File: config.mk
export PLATFORM = ihp-sg13g2
export DESIGN_NAME = bcd_time_counter
export DESIGN_NICKNAME = d
export VERILOG_FILES = /design/src/rtl/bcd_time_counter.sv
export SDC_FILE = /design/constraint.sdc
export NUM_CORES = 1
export LEC_CHECK = 0
export ABC_AREA = 1
export BUFFER_PORTS_ARGS = -buffer_cell sg13g2_buf_2
export CORE_AREA = 18 18 81 84
export DETAILED_ROUTE_END_ITERATION = 10
export DIE_AREA = 0 0 99 102
export SLEW_MARGIN = 40
export SYNTH_ARGS = -nofsm -noshare
export SYNTH_HDL_FRONTEND = slang
export SYNTH_SLANG_ARGS = --single-unit
File: constraint.sdc
create_clock -name clk -period 1.6 [get_ports clk]
set_clock_uncertainty 0.2 [all_clocks]
set_input_delay 0.24 -clock clk [delete_from_list [all_inputs] [get_ports clk]]
set_output_delay 0.24 -clock clk [all_outputs]
set_load 0.03 [all_outputs]
File: src/rtl/bcd_time_counter.sv
// Cascadable BCD time counter: DIGITS-wide BCD field whose most-significant digit
// tops out at TOP_MSD. Counts up or down, takes a validated parallel load, and
// either wraps (WRAP=1) or saturates with a sticky done flag (WRAP=0) at its end.
module bcd_time_counter #(
    parameter int unsigned DIGITS  = 2,
    parameter int unsigned TOP_MSD = 5,
    parameter bit          WRAP    = 1'b1
) (
    input  logic                clk,
    input  logic                clear_n,
    input  logic                en,
    input  logic                up,
    input  logic                load,
    input  logic [4*DIGITS-1:0] load_value,
    output logic [4*DIGITS-1:0] count,
    output logic                tc,
    output logic                carry,
    output logic                done,
    output logic                load_err
);

    localparam int unsigned W = 4 * DIGITS;

    logic [W-1:0] cnt_inc;
    logic [W-1:0] cnt_dec;
    logic         is_max;
    logic         is_zero;
    logic         load_ok;

    // Single-cycle ripple for both directions, terminal detection and load validation.
    // Stepping from MAX up gives 0 and stepping from 0 down gives MAX naturally.
    always_comb begin
        logic       rip_up;
        logic       rip_dn;
        logic [3:0] dig;
        logic [3:0] ldig;
        logic [3:0] lim;
        cnt_inc = count;
        cnt_dec = count;
        is_max  = 1'b1;
        is_zero = 1'b1;
        load_ok = 1'b1;
        rip_up  = 1'b1;
        rip_dn  = 1'b1;
        dig     = 4'd0;
        ldig    = 4'd0;
        lim     = 4'd0;
        for (int i = 0; i < int'(DIGITS); i++) begin
            dig  = count[4*i +: 4];
            ldig = load_value[4*i +: 4];
            lim  = (i == int'(DIGITS) - 1) ? 4'(TOP_MSD) : 4'd9;
            if (dig != lim)  is_max  = 1'b0;
            if (dig != 4'd0) is_zero = 1'b0;
            if (ldig > lim)  load_ok = 1'b0;
            if (rip_up) begin
                if (dig == lim) begin
                    cnt_inc[4*i +: 4] = 4'd0;
                end else begin
                    cnt_inc[4*i +: 4] = dig + 4'd1;
                    rip_up = 1'b0;
                end
            end
            if (rip_dn) begin
                if (dig == 4'd0) begin
                    cnt_dec[4*i +: 4] = lim;
                end else begin
                    cnt_dec[4*i +: 4] = dig - 4'd1;
                    rip_dn = 1'b0;
                end
            end
        end
    end

    // Terminal flag follows count and the current direction without a register stage.
    assign tc = up ? is_max : is_zero;

    // Count register and pulse/sticky flags: clear > load > step > hold.
    always_ff @(posedge clk) begin
        if (!clear_n) begin
            count    <= '0;
            carry    <= 1'b0;
            done     <= 1'b0;
            load_err <= 1'b0;
        end else begin
            carry    <= 1'b0;
            load_err <= 1'b0;
            if (load) begin
                if (load_ok) begin
                    count <= load_value;
                    done  <= 1'b0;
                end else begin
                    load_err <= 1'b1;
                end
            end else if (en && !done) begin
                if (tc && !WRAP) begin
                    // saturate: count holds, done latches, carry marks the 0->1 of done
                    done  <= 1'b1;
                    carry <= 1'b1;
                end else begin
                    count <= up ? cnt_inc : cnt_dec;
                    carry <= tc;
                end
            end
        end
    end

endmodule

File: ihp-sg13g2_excerpts/config.mk
# Excerpt of ihp-sg13g2/config.mk
# The design's config.mk overrides what is set with ?=.
export DONT_USE_CELLS += \
sg13g2_lgcp_1 \
sg13g2_sighold \
sg13g2_slgcp_1 \
sg13g2_dfrbp_2
export CORE_MARGIN ?= 17.5
export PLACE_DENSITY ?= 0.65
export MIN_ROUTING_LAYER    ?= Metal2
export MAX_ROUTING_LAYER    ?= Metal5
File: ihp-sg13g2_excerpts/tech.lef
# Excerpt of ihp-sg13g2/lef/sg13g2_tech.lef
LAYER Metal1
  TYPE ROUTING ;
  DIRECTION HORIZONTAL ;
  PITCH 0.42 ;
  WIDTH 0.16 ;
END Metal1
LAYER Metal2
  TYPE ROUTING ;
  DIRECTION VERTICAL ;
  PITCH 0.48 ;
  WIDTH 0.20 ;
END Metal2
LAYER Metal3
  TYPE ROUTING ;
  DIRECTION HORIZONTAL ;
  PITCH 0.42 ;
  WIDTH 0.20 ;
END Metal3
LAYER Metal4
  TYPE ROUTING ;
  DIRECTION VERTICAL ;
  PITCH 0.48 ;
  WIDTH 0.20 ;
END Metal4
LAYER Metal5
  TYPE ROUTING ;
  DIRECTION HORIZONTAL ;
  PITCH 0.42 ;
  WIDTH 0.20 ;
END Metal5
# Excerpt of ihp-sg13g2/lef/sg13g2_stdcell.lef
SITE CoreSite
  CLASS CORE ;
  SIZE 0.48 BY 3.78 ;
END CoreSite
File: ihp-sg13g2_excerpts/setRC.tcl
# Excerpt of ihp-sg13g2/setRC.tcl
# kohm/um and pF/um, for estimates until the routed wires are extracted.
set_layer_rc -layer Metal2 -resistance 2.53519E-03 -capacitance 1.69121E-04
set_layer_rc -layer Metal3 -resistance 1.54329E-03 -capacitance 1.82832E-04
set_layer_rc -layer Metal4 -resistance 6.31424E-04 -capacitance 1.66454E-04
set_layer_rc -layer Metal5 -resistance 6.84051E-04 -capacitance 8.57431E-05
set_wire_rc -signal -resistance 2.07259E-03 -capacitance 1.73072E-04
set_wire_rc -clock -resistance 2.48603E-03 -capacitance 1.44812E-04
File: ihp-sg13g2_excerpts/cells.lib
/* An excerpt, not the whole library; the values are those that the flow read. Cells: for some kinds
   of gate, the type with the most total area after synthesis of the first run. It also covers part
   of the worst setup path after layout of the first run. Delay tables are given for some arcs of
   that path, cut to the rows and columns near its slews and loads. Everything else is left out. */
/* ihp-sg13g2/lib/sg13g2_stdcell_typ_1p20V_25C.lib */
library (sg13g2_stdcell_typ_1p20V_25C) {
  delay_model : table_lookup;
  capacitive_load_unit (1,pf);
  leakage_power_unit : "1pW";
  time_unit : "1ns";
  voltage_unit : "1V";
  input_threshold_pct_fall : 50;
  input_threshold_pct_rise : 50;
  nom_temperature : 25;
  nom_voltage : 1.2;
  output_threshold_pct_fall : 50;
  output_threshold_pct_rise : 50;
  slew_lower_threshold_pct_fall : 20;
  slew_lower_threshold_pct_rise : 20;
  slew_upper_threshold_pct_fall : 80;
  slew_upper_threshold_pct_rise : 80;
  operating_conditions (sg13g2_stdcell_typ_1p20V_25C) {
    process : 1;
    temperature : 25;
    voltage : 1.2;
  }
  lu_table_template (TIMING_DELAY_7x7ds1) {
    variable_1 : input_net_transition;
    variable_2 : total_output_net_capacitance;
  }
  cell (sg13g2_a21oi_1) {
    area : 9.072;
    cell_leakage_power : 114.477;
    pin (Y) {
      direction : "output";
      function : "!((A1*A2)+B1)";
      max_capacitance : 0.3;
    }
    pin (A1) {
      direction : "input";
      capacitance : 0.00301392;
    }
    pin (A2) {
      direction : "input";
      capacitance : 0.00304949;
    }
    pin (B1) {
      direction : "input";
      capacitance : 0.00287829;
    }
  }
  cell (sg13g2_buf_2) {
    area : 9.072;
    pin (X) {
      direction : "output";
      function : "A";
      max_capacitance : 0.6;
      timing () {
        related_pin : "A";
        timing_sense : positive_unate;
        timing_type : combinational;
        cell_rise (TIMING_DELAY_7x7ds1) {
          index_1 ("0.0186, 0.0966");
          index_2 ("0.001, 0.0468");
          values ( \
            "0.0560683, 0.126202", \
            "0.0935084, 0.164723" \
          );
        }
      }
    }
    pin (A) {
      direction : "input";
      capacitance : 0.00261926;
    }
  }
  cell (sg13g2_dfrbpq_1) {
    area : 48.9888;
    cell_leakage_power : 510.516;
    pin (Q) {
      direction : "output";
      function : "IQ";
      max_capacitance : 0.3;
      timing () {
        related_pin : "CLK";
        timing_sense : non_unate;
        timing_type : rising_edge;
        cell_rise (TIMING_DELAY_7x7ds1) {
          index_1 ("0.0186, 0.0966, 0.174");
          index_2 ("0.001, 0.0234, 0.039");
          values ( \
            "0.156312, 0.221556, 0.264872", \
            "0.193883, 0.259702, 0.303134", \
            "0.219552, 0.28525, 0.328671" \
          );
        }
      }
    }
    pin (CLK) {
      direction : "input";
      capacitance : 0.00276968;
    }
    pin (D) {
      direction : "input";
      capacitance : 0.00141962;
    }
    pin (RESET_B) {
      direction : "input";
      capacitance : 0.00508666;
    }
    ff (IQ,IQN) {
      clear : "RESET_B'";
      clocked_on : "CLK";
      next_state : "D";
    }
  }
  cell (sg13g2_inv_1) {
    area : 5.4432;
    pin (Y) {
      direction : "output";
      function : "!(A)";
      max_capacitance : 0.3;
      timing () {
        related_pin : "A";
        timing_sense : negative_unate;
        timing_type : combinational;
        cell_rise (TIMING_DELAY_7x7ds1) {
          index_1 ("0.0186, 0.0966");
          index_2 ("0.001, 0.0234, 0.039");
          values ( \
            "0.0205647, 0.0848969, 0.128137", \
            "0.0398334, 0.127379, 0.172342" \
          );
        }
      }
    }
    pin (A) {
      direction : "input";
      capacitance : 0.00286745;
    }
  }
  cell (sg13g2_nand2_1) {
    area : 7.2576;
    cell_leakage_power : 81.2456;
    pin (Y) {
      direction : "output";
      function : "!(A*B)";
      max_capacitance : 0.3;
      timing () {
        related_pin : "A";
        timing_sense : negative_unate;
        timing_type : combinational;
        cell_fall (TIMING_DELAY_7x7ds1) {
          index_1 ("0.0186, 0.0966");
          index_2 ("0.001, 0.0234, 0.039");
          values ( \
            "0.0301493, 0.124142, 0.187883", \
            "0.0529312, 0.165599, 0.230177" \
          );
        }
      }
    }
    pin (A) {
      direction : "input";
      capacitance : 0.00288593;
    }
    pin (B) {
      direction : "input";
      capacitance : 0.00297812;
    }
  }
  cell (sg13g2_nor2_1) {
    area : 7.2576;
    pin (Y) {
      direction : "output";
      function : "!(A+B)";
      max_capacitance : 0.3;
      timing () {
        related_pin : "A";
        timing_sense : negative_unate;
        timing_type : combinational;
        cell_rise (TIMING_DELAY_7x7ds1) {
          index_1 ("0.0186, 0.0966");
          index_2 ("0.001, 0.0234");
          values ( \
            "0.0419479, 0.172917", \
            "0.0656106, 0.20404" \
          );
        }
      }
    }
    pin (A) {
      direction : "input";
      capacitance : 0.00304068;
    }
    pin (B) {
      direction : "input";
      capacitance : 0.00291906;
    }
  }
}
# After elaboration in Yosys (flattened, before gate mapping)
# Cells that the tools add are included.
[totals]
reg_bits = 10
output_inout_bits = 12
word_cells = 48
inputBits = 13
[op_classes]
magnitude_cmp = 2
n_eq_ne = 6
n_reduce_logical = 10
mux = 20
n_addsub = 4
bitwise_logic = 2
[op_table]
columns = ["op", "n"]
rows = [
  ["two-way mux 8 bit", 4],
  ["two-way mux 4 bit", 6],
  ["two-way mux 1 bit", 10],
  ["adder 4 x 1 -> 4 bit (second input constant)", 2],
  ["logical NOT 4 bit", 2],
  ["nonzero test 4 bit", 2],
  ["subtractor 4 x 1 -> 4 bit (second input constant)", 2],
  ["equality test 4 x 3 -> 1 bit (second input constant)", 1],
  ["equality test 4 bit (second input constant)", 1],
  ["greater-than comparator 4 x 3 -> 1 bit (second input constant)", 1],
  ["greater-than comparator 4 bit (second input constant)", 1],
  ["inequality test 4 x 3 -> 1 bit (second input constant)", 1],
  ["inequality test 4 bit (second input constant)", 1],
  ["AND reduction 2 bit", 2],
  ["AND reduction 4 bit", 1],
  ["inequality test 3 x 1 -> 1 bit (second input constant)", 1],
  ["nonzero test 3 bit", 1],
  ["OR reduction 3 bit", 1],
  ["inequality test 2 x 1 -> 1 bit (second input constant)", 1],
  ["inverter 1 bit", 2],
  ["nonzero test 2 bit", 1],
]

# Longest topological paths before layout
# Gate-level depths: netlist of the first run.
[depth]
word_depth = 6
mapped_depth = 10
mapped_depth_nobuf = 9

# Worst setup path before layout of the first run
# OpenSTA, ideal clock, no wires.
[synth_path]
path_type = "flip-flop to output port"
start = "register count[0]"
end = "output tc"
t_required_ns = 1.160
path_slack_ns = 0.297
t_arrival_ns = 0.863
path_stages_with_launch = 8
n_path_buf = 1
path_cell_list = "dfrbpq_1 > buf_8 > nand2_1 > inv_1 > nand2_1 > nand2_2 > nand2_1 > nor2_1"
[synth_between]
elab_chain_len = 4
elab_cells_between_ends = 7
classes_between = "eq/ne: 1; mux: 5; reduce/logical: 1"
[synth_rtl]
columns = ["element", "line", "text"]
rows = [
  ["start, declared", "15", "output logic [4*DIGITS-1:0] count,"],
  ["start signal, assigned", "89", "count <= load_value;"],
  ["start signal, assigned", "100", "count <= up ? cnt_inc : cnt_dec;"],
  ["inequality test 4 bit or nonzero test 4 bit (tied branches)", "52, 53", ""],
  ["two-way mux 1 bit, on equally long branches (2 in series)", "52, 53", ""],
  ["two-way mux 1 bit (*)", "75", "assign tc = up ? is_max : is_zero;"],
  ["end, declared", "16", "output logic tc,"],
]
# Mark *: on every way between the ends. The rest lies on a longest branch, timed or not.

# Worst setup path after layout of the first run
# Same ends and word-level chain as after synthesis.

# Use of the excerpt's cells after synthesis of the first run
[synth_cells_by_type]
columns = ["lib_cell", "n", "area_um2"]
rows = [
  ["dfrbpq_1", 10, 489.9],
  ["nand2_1", 32, 232.2],
  ["a21oi_1", 13, 117.9],
  ["nor2_1", 14, 101.6],
  ["inv_1", 12, 65.3],
  ["buf_2", 1, 9.1],
  ["types not in the excerpt (15)", 50, 484.4],
  ["all cells", 132, 1500.5],
]

# Worst setup path after layout of the first run, arc by arc
# With extracted wires. A load is pins plus wire; the timer also models wire resistance, so a delay can differ from the table's value at that load.
[layout_launch]
path_type = "flip-flop to output port"
launch_clock_arrival_ns = 0.1571
[layout_arcs]
columns = ["lib_cell", "pins", "edges", "wire_delay_in_ns", "in_slew_ns", "load_pF", "cell_delay_ns", "out_arrival_ns"]
rows = [
  ["dfrbpq_1", "CLK -> Q", "rise -> rise", 0.0000, 0.0572, 0.0378, 0.2801, 0.4373],
  ["nand2_1", "B -> Y", "rise -> fall", 0.0007, 0.1586, 0.0041, 0.0878, 0.5258],
  ["inv_1", "A -> Y", "fall -> rise", 0.0000, 0.0509, 0.0035, 0.0367, 0.5625],
  ["nand2_1", "A -> Y", "rise -> fall", 0.0000, 0.0283, 0.0119, 0.0798, 0.6423],
  ["nand2_2", "A -> Y", "fall -> rise", 0.0002, 0.0811, 0.0132, 0.0581, 0.7006],
  ["nand2_1", "B -> Y", "rise -> fall", 0.0001, 0.0464, 0.0088, 0.0776, 0.7783],
  ["nor2_1", "A -> Y", "fall -> rise", 0.0000, 0.0638, 0.0053, 0.0818, 0.8601],
  ["buf_2", "A -> X", "rise -> rise", 0.0001, 0.0641, 0.0338, 0.1283, 0.9885],
]
[layout_capture]
t_arrival_ns = 0.9889
t_required_ns = 1.1600
path_slack_ns = 0.1711

==> run metrics, run 1 <==
status complete, no violations; Via Count 859; Core Box Area between 0.004 and 0.005 mm^2; CP Capture Type primary output; pwr dens roughly 350 mW/mm^2; Final #Nets ~180; Reg clk slew, reported paths about 0.06 ns; mean area per synthesized cell around 11 um^2; slowest cell on the critical path dfrbpq_1; grt total ovfl 0; Layout Area Growth over Synthesis 18.9%; delay of the slowest critical-path stage roughly 0.28 ns; Sw Pwr 0.000163 W; post-CTS setup buffer count 0; CTS tree built; initial antenna violation count 0; Final Hold Fails 0; Design Area, Final between 0.0015 and 0.002 mm^2; r2r endpoint count[7]; Crit path depth 7; Fmax achieved 0.700 GHz; clock tree buffer depth 2; WHS 0.0668 ns; power share of the combinational group 0.250; max-cap violations 0; WP data arrival roughly 0.99 ns; DR iter-0 viols 77; TritonRoute pass-1 iters 5; Initial Util 0.374; RR Startpoint count[0]; VDD IR-drop max around 2400 uV; period utilization 0.893; all-layer global routing usage 0.0486; Critical path origin count[0]; Mapped Cells 132; CP required between 1 and 1.5 ns; Synth Register Bits 10; Internal between 0.0004 and 0.0005 W; root buf cell buf_2; fill cell count roughly 280; Pwr Total roughly 0.0006 W; number of buffers and inverters on the critical path 2; # Taps 0; DRT antenna net count 0; synth warn 1; Slew Limit Fails 0; cell mode on critical path nand2_1; post-layout util 0.445; Num CTS Buffers 3; critical path's top delay family simple AND/OR/NAND/NOR gates; # clock sinks 10; vias per cell slightly above 5; Final Wtd Congestion ~0.46; reg2reg setup slack about 0.3 ns; CTS resizes 0; Metal3 wire len roughly 1.2 mm; worst min path class in -> reg; Synth Cell Area 0.00150 mm^2; DRT Metal2 WL around 1.8 mm; Pleak about 140 nW; die height approximately 100 um; count of cell types in the netlist 21; FF-to-FF path depth 9; final wirelength approximately 3.1 mm; setup TNS 0 ns; critical path class reg -> out; Die Wd ~99 um; Tmin final about 1.4 ns; largest net degree at the start of global routing 9; I/O Pins 25; Seq/Total Area, Yosys 0.326; antenna cells 0; Worst-Margin Slew 0.214 ns; CP endpoint tc; Die Area 0.0101 mm^2; Sw Share 0.263; CP Cell Sequence nand2_1 -> inv_1 -> nand2_1 -> nand2_2 -> nand2_1 -> nor2_1 -> buf_2; DRC viols 0; sequential power share 0.607; Worst Path Max Fanout 7; RSZ-0062 raised after global routing no; max-fanout violation count 0; CTS hold repair buffers 0; Max-slew headroom 0.915; DP Area approximately 0.0018 mm^2; Routed WL per cell 18.8 um; CTS H-tree depth 1; IO Port Bufs 23; Rows 17; Setup crit start kind flip-flop; Clock Latency Late Sink between 0.15 and 0.2 ns; layout cell share with drive strength beyond 1 0.186; first-pass GRT wire length 5.41 mm; number of global-route vias before repair around 900; Clock Power Share 0.143; Final Setup Violations 0; Routed Metal4 length approximately 94 um; Post-DP HPWL roughly 2.7 mm
[cells in the mapped netlist (all sizes together)]
library cell  number  area [um^2]
xnor2              2         29.0
nor3               3         27.2
xor2               1         14.5
buf                5         54.4
a21oi             13          118
tielo              1         7.26
dfrbpq            10          490
nor2              15          112
inv               13         72.6
nor2b              4         36.3
tiehi              1         7.26
nand2             35          265
a21o               1         12.7
nand2b             3         27.2
nand3             16          145
o21ai              9         81.6
[logic make-up after synthesis]
kind of cell,after synthesis,share of synthesized area
buffers and inverters,18,0.0846
AOI/OAI and AO/OA,23,0.141
other,2,0.00967
DFF,10,0.326
xor gates and xnor gates,3,0.0290
and+or+nand+nor,76,0.409
[sequential cells by signal, indices dropped and copies added (netlist names)]
name      cells
count         8
carry         1
load_err      1
[layout make-up]
class | instances | area, um^2 | share of cell area
Clock buffer | 3 | 27.2 | 0.0153
Tie cell | 11 | 79.8 | 0.0448
Inverter | 13 | 72.6 | 0.0407
Multi-Input combinational cell | 102 | 869 | 0.487
Timing Repair Buffer | 28 | 245 | 0.137
Sequential cell | 10 | 490 | 0.275
[worst reg2reg max path: cells and delay by family, from the launching register on]
family	cells	stage delay [ns]
DFF	1	0.28
and+or+nand+nor	7	0.63
buffers and inverters	2	0.08
[worst min-delay path by stage]
stage	slack, ns	from	endpoint	cells past startpoint
after global routing	0.06	clear_n	count[2]	3
after detailed placement	0.17	count[3]	count[3]	2
after global placement	0.17	count[2]	count[2]	2
after floorplan	0.16	load_value[3]	load_err	2
final	0.07	clear_n	count[2]	3
after CTS	0.06	clear_n	count[2]	3
[cells in the final DEF, fill, tap and decap left out]
master     n
a21o_1     1
buf_2     26
xnor2_1    2
o21ai_1    9
inv_2      1
nand3_1   16
dfrbpq_1  10
nor3_1     3
a21oi_1   13
nor2_1    14
inv_1     12
nand2b_1   3
tielo      1
tiehi     10
nand2_2    3
nor2_2     1
nor2b_1    4
buf_1      5
nand2_1   32
xor2_1     1
[through the flow]
step / worst slack [ns] / cells
after floorplan: 0.297 / 141
after global placement: 0.300 / 164
after detailed placement: 0.274 / 164
after CTS: 0.136 / 167
after global routing: 0.0477 / 167
final: 0.171 / 167
[per-layer routing]
layer / vias up / share of wire / GRT usage
Metal5: - / 0 / 0
Metal4: 0 / 0.030 / 0
Metal3: 15 / 0.39 / 0.0632
Metal2: 352 / 0.58 / 0.139
Metal1: 492 / - / -
[power groups by stage]
stage          clock (W)  combinational [W]  sequential (W)
6_report       0.0000885           0.000154        0.000375
5_1_grt         0.000105           0.000177        0.000377
4_1_cts        0.0000954           0.000155        0.000374
3_5_place_dp           0           0.000155        0.000381
3_3_place_gp           0           0.000153        0.000380
2_1_floorplan          0          0.0000955        0.000393
No activity file was read; power rests on OpenSTA's default activity.
==> run 2: changes to the inputs <==
- ABC_AREA: 1 -> unset
- CTS_CLUSTER_DIAMETER: unset -> 60
==> run metrics, run 2 <==
Slew Limit Fails 0 (unchanged); Final Hold Fails 0 (unchanged); Initial Util 0.358 (was 0.374); Reg clk slew, reported paths 0.06 ns (about the same); Seq/Total Area, Yosys 0.341 (was 0.326); critical path class reg -> out (unchanged); Rows 17 (unchanged); Synth Register Bits 10 (unchanged); # clock sinks 10 (unchanged); Core Box Area 0.00401 mm^2 (unchanged); Final #Nets 158 (was 182); Pwr Total 0.000593 W (was 0.000618 W); post-CTS setup buffer count 0 (unchanged); number of global-route vias before repair 774 (was 896); FF-to-FF path depth 5 (was 9); die height 102 um (unchanged); placed cells 140 (was 164); max-cap violations 0 (unchanged); CTS hold repair buffers 0 (unchanged); area leader, netlist dfrbpq_1 (unchanged); commonest cells after routing, fill and taps aside 26 x buf_2, 17 x o21ai_1, 12 x a21oi_1 (was 32 x nand2_1, 26 x buf_2, 16 x nand3_1); Synth Cell Area 0.00144 mm^2 (was 0.00150 mm^2); VDD IR-drop max 1740 uV (was 2350 uV); Die Area 0.0101 mm^2 (unchanged); Worst Hold Depth 3 (unchanged); final worst slack 0.177 ns (was 0.171 ns); commonest non-fill, non-tap cell in the layout buf_2 (was nand2_1); DRT antenna net count 0 (unchanged); most flop-heavy register count (unchanged); DRC viols 0 (unchanged); Place WS 0.136 ns (was 0.274 ns); CP required 1.16 ns (about the same); count of cell types in the netlist 29 (was 21); WHS 0.0568 ns (was 0.0668 ns); CP Capture Type primary output (unchanged); reg2reg setup slack 0.24 ns (was 0.30 ns); setup TNS 0 ns (unchanged); clock tree buffer depth 2 (unchanged); RR Startpoint count[3] (was count[0]); vias per cell 5.72 (was 5.14); CTS resizes 0 (unchanged); worst min path class in -> reg (unchanged); RSZ-0062 raised after global routing no (unchanged); Num CTS Buffers 3 (unchanged); I/O Pins 25 (unchanged); Die Wd 99 um (unchanged); Setup crit start kind flip-flop (unchanged); Post-DP HPWL 2.58 mm (was 2.70 mm); Pleak 146 nW (was 142 nW); Fmax achieved 0.703 GHz (was 0.700 GHz); CTS tree built (unchanged); # Taps 0 (unchanged); period utilization 0.889 (was 0.893); Non-Filler Instances 143 (was 167); Top Registers count x8, carry x1, load_err x1 (unchanged); all-layer global routing usage 0.0438 (was 0.0486); worst hold endpoint count[7] (was count[2]); Via Count 818 (was 859); first-pass GRT wire length 4.87 mm (was 5.41 mm); final wirelength 3.15 mm (was 3.13 mm); Largest register FFs 8 (unchanged); DR iter-0 viols 53 (was 77); pwr dens 346 mW/mm^2 (about the same); ys flop type dfrbpq_1 (unchanged); Layout Area Growth over Synthesis 19.5% (was 18.9%); Mapped Cells 105 (was 132); CTS H-tree depth 1 (unchanged); Routed WL per cell 22.0 um (was 18.8 um); root buf cell buf_2 (unchanged); Final Wtd Congestion 0.518 (was 0.459); r2r endpoint count[4] (was count[7]); status complete, no violations (unchanged); synth warn 1 (unchanged); WP data arrival 0.98 ns (was 0.99 ns); Tmin final 1.42 ns (was 1.43 ns); mean area per synthesized cell 13.7 um^2 (was 11.4 um^2); Worst Path Max Fanout 7 (unchanged); Worst-Margin Slew 0.321 ns (was 0.214 ns); Clock Latency Late Sink 0.16 ns (about the same); layout cell share with drive strength beyond 1 0.210 (was 0.186); worst hold start clear_n (unchanged); TritonRoute pass-1 iters 4 (was 5); synth top area cells dfrbpq_1 34%, o21ai_1 11%, a21oi_1 7.6% (was dfrbpq_1 33%, nand2_1 15%, nand3_1 9.7%); most common cell in the netlist o21ai_1 (was nand2_1); largest net degree at the start of global routing 9 (unchanged); IO Port Bufs 23 (unchanged); max-fanout violation count 0 (unchanged); Synth top area share 0.341 (was 0.326); grt total ovfl 0 (unchanged); initial antenna violation count 0 (unchanged); Max-slew headroom 0.872 (was 0.915); most common library cells after synthesis 17 x o21ai_1, 12 x a21oi_1, 10 x dfrbpq_1 (was 32 x nand2_1, 16 x nand3_1, 14 x nor2_1); Final Setup Violations 0 (unchanged); antenna cells 0 (unchanged)
## run 2: cell families after synthesis
logic type,count (synthesis),share of synthesized area
AND/OR/NAND/NOR,40,0.265
AO/OA/AOI/OAI,34,0.230
buffers and inverters,14,0.0973
flip-flops,10,0.341
XOR/XNOR,3,0.0303
multiplexers,2,0.0253
other,2,0.0101
## run 2: report_power, final
group / internal, W / switching (W) / total, W
Clock: 0.0000373 / 0.0000503 / 0.0000877
Sequential: 0.000356 / 0.0000106 / 0.000367
Combinational: 0.0000539 / 0.0000847 / 0.000139
## run 2: how the worst max path moves through the flow
stage                        start  endpoint
after floorplan           count[0]  count[5]
after global placement          up  count[5]
after detailed placement        up  count[4]
after CTS                 count[4]        tc
after global routing      count[4]        tc
final                     count[4]        tc
## run 2: final cells by class
class / instances / area, um^2
Clock buffer: 3 / 27.2
Fill cell: 271 / 2300
Inverter: 9 / 49.0
Multi-Input combinational cell: 79 / 802
Sequential cell: 10 / 490
Tie cell: 11 / 79.8
Timing Repair Buffer: 31 / 267
## run 2: per-stage QoR
| step | utilization | area [um^2] |
|---|---|---|
| 2_1_floorplan | - | 1510 |
| 3_3_place_gp | 0.421 | 1690 |
| 3_5_place_dp | 0.421 | 1690 |
| 4_1_cts | 0.428 | 1710 |
| 5_1_grt | 0.428 | 1710 |
| 6_report | 0.428 | 1710 |
## run 2: worst max-delay path, stage by stage (launching register included)
cell and delay, ns:
dfrbpq_1 0.27, and2_1 0.14, a22oi_1 0.08, nor4_2 0.16, buf_2 0.17
## run 2: layer usage
metal	GRT usage	routed length, um	vias up	share of wire
Metal4	0	110	0	0.035
Metal1	-	-	443	-
Metal2	0.115	1660	346	0.53
Metal5	0	0	-	0
Metal3	0.0654	1380	29	0.44
==> run 3: changes to the inputs <==
- BUFFER_PORTS_ARGS: -buffer_cell sg13g2_buf_2 -> unset
- DONT_BUFFER_PORTS: unset -> 1
- SKIP_LAST_GASP: unset -> 1
==> run metrics, run 3 (synthesis gave the netlist of run 2 again) <==
status complete, no violations (unchanged); Rows 17 (unchanged); # Taps 0 (unchanged); Worst-Margin Slew 0.356 ns (was 0.321 ns); Setup crit start kind flip-flop (unchanged); Final Hold Fails 0 (unchanged); Die Wd 99 um (unchanged); CP Capture Type primary output (unchanged); number of global-route vias before repair 743 (was 774); CTS resizes 0 (unchanged); Largest register FFs 8 (unchanged); Routed Metal4 length 18 um (was 110 um); CP required 1.16 ns (about the same); worst min path class in -> reg (unchanged); TritonRoute pass-1 iters 4 (unchanged); Core Box Area 0.00401 mm^2 (unchanged); DRT Metal2 WL 1.61 mm (was 1.66 mm); I/O Pins 25 (unchanged); first-pass GRT wire length 4.83 mm (was 4.87 mm); sequential cell area 490 um^2 (unchanged); Final #Nets 138 (was 158); Top Registers count x8, carry x1, load_err x1 (unchanged); layout cell share with drive strength beyond 1 0.0569 (was 0.210); Final Setup Violations 0 (unchanged); Layout Area Growth over Synthesis 8.34% (was 19.5%); max-fanout violation count 0 (unchanged); worst hold start load (was clear_n); RR Startpoint count[3] (unchanged); Die Area 0.0101 mm^2 (unchanged); die height 102 um (unchanged); DRT antenna net count 0 (unchanged); Clock Latency Late Sink 0.16 ns (about the same); WP data arrival 0.97 ns (was 0.98 ns); CTS H-tree depth 1 (unchanged); CP endpoint tc (unchanged); max-cap violations 0 (unchanged); Initial Util 0.358 (unchanged); Pleak 158 nW (was 146 nW); Slew Limit Fails 0 (unchanged); Num CTS Buffers 3 (unchanged); Via Count 720 (was 818); Max-slew headroom 0.858 (was 0.872); pwr dens 369 mW/mm^2 (was 346 mW/mm^2); DP Area 0.00148 mm^2 (was 0.00169 mm^2); Reg clk slew, reported paths 0.06 ns (about the same); commonest cells after routing, fill and taps aside 17 x o21ai_1, 12 x a21oi_1, 10 x dfrbpq_1, 10 x tiehi, 9 x inv_1 (was 26 x buf_2, 17 x o21ai_1, 12 x a21oi_1); antenna cells 0 (unchanged); most flop-heavy register count (unchanged); Routed WL per cell 24.4 um (was 22.0 um); DR iter-0 viols 55 (was 53); Metal3 wire len 1.38 mm (about the same); Post-DP HPWL 2.39 mm (was 2.58 mm); Critical path origin count[4] (unchanged); grt total ovfl 0 (unchanged); final wirelength 3.01 mm (was 3.15 mm); r2r endpoint count[4] (unchanged); Fmax achieved 0.709 GHz (was 0.703 GHz); period utilization 0.882 (was 0.889); RSZ-0062 raised after global routing no (unchanged); Design Area, Final 0.00155 mm^2 (was 0.00171 mm^2); IO Port Bufs 0 (was 23); Tmin final 1.41 ns (was 1.42 ns); commonest non-fill, non-tap cell in the layout o21ai_1 (was buf_2); CTS tree built (unchanged); vias per cell 5.85 (was 5.72); initial antenna violation count 0 (unchanged); clock tree buffer depth 2 (unchanged); critical path class reg -> out (unchanged); FF-to-FF path depth 5 (unchanged); post-CTS setup buffer count 0 (unchanged); Worst Path Max Fanout 7 (unchanged); root buf cell buf_2 (unchanged); Final Wtd Congestion 0.530 (was 0.518); DRC viols 0 (unchanged); VDD IR-drop max 2700 uV (was 1740 uV); area of the multi-input gates 802 um^2 (unchanged); setup TNS 0 ns (unchanged); all-layer global routing usage 0.0438 (unchanged); reg2reg setup slack 0.24 ns (about the same); fill cell count 261 (was 271); largest net degree at the start of global routing 16 (was 9); # clock sinks 10 (unchanged)
## run 3: repair_timing
action                                 CTS  global route
hold buffers                             2             1
setup endpoints to repair                0             0
endpoints found under the hold margin    9             1
## run 3: worst max-delay path, cell delays in order, from the launching register on
cell	delay (ns)
dfrbpq_1	0.26
and2_1	0.14
a22oi_1	0.08
nor4_2	0.13
buf_1	0.20
## run 3: per-stage QoR
stage | cells | power [W] | hold WS [ns] | setup WS (ns) | utilization
after floorplan | 114 | 0.000471 | 0.163 | 0.190 | -
after global routing | 123 | 0.000605 | 0.00400 | 0.101 | 0.388
after global placement | 117 | 0.000480 | 0.137 | 0.265 | 0.369
final | 123 | 0.000573 | 0.0169 | 0.190 | 0.388
after CTS | 122 | 0.000577 | 0.000943 | 0.169 | 0.384
after detailed placement | 117 | 0.000482 | 0.139 | 0.229 | 0.369
## run 3: worst min path at each step
stage	cells after the start	endpoint
6_report	2	carry
5_1_grt	2	carry
4_1_cts	2	count[1]
3_5_place_dp	2	count[7]
3_3_place_gp	2	load_err
2_1_floorplan	2	load_err
## run 3: final cells by class
| class | instances | area share |
|---|---|---|
| tie cells | 11 | 0.0513 |
| flip-flops and latches | 10 | 0.315 |
| inverters | 9 | 0.0315 |
| repair buffers | 11 | 0.0688 |
| clock buffers | 3 | 0.0175 |
| multi-input cells | 79 | 0.516 |
## run 3: report_power, final
group | total (W) | switching (W) | internal [W]
registers | 0.000371 | 0.0000150 | 0.000356
logic | 0.000112 | 0.0000693 | 0.0000424
clock network | 0.0000908 | 0.0000532 | 0.0000374
## run 3: layer usage
| layer | global-route usage | part of all wire | vias up |
|---|---|---|---|
| Metal1 | - | - | 398 |
| Metal2 | 0.111 | 0.54 | 318 |
| Metal3 | 0.0680 | 0.46 | 4 |
| Metal4 | 0 | 0.0060 | 0 |
| Metal5 | 0 | 0 | - |
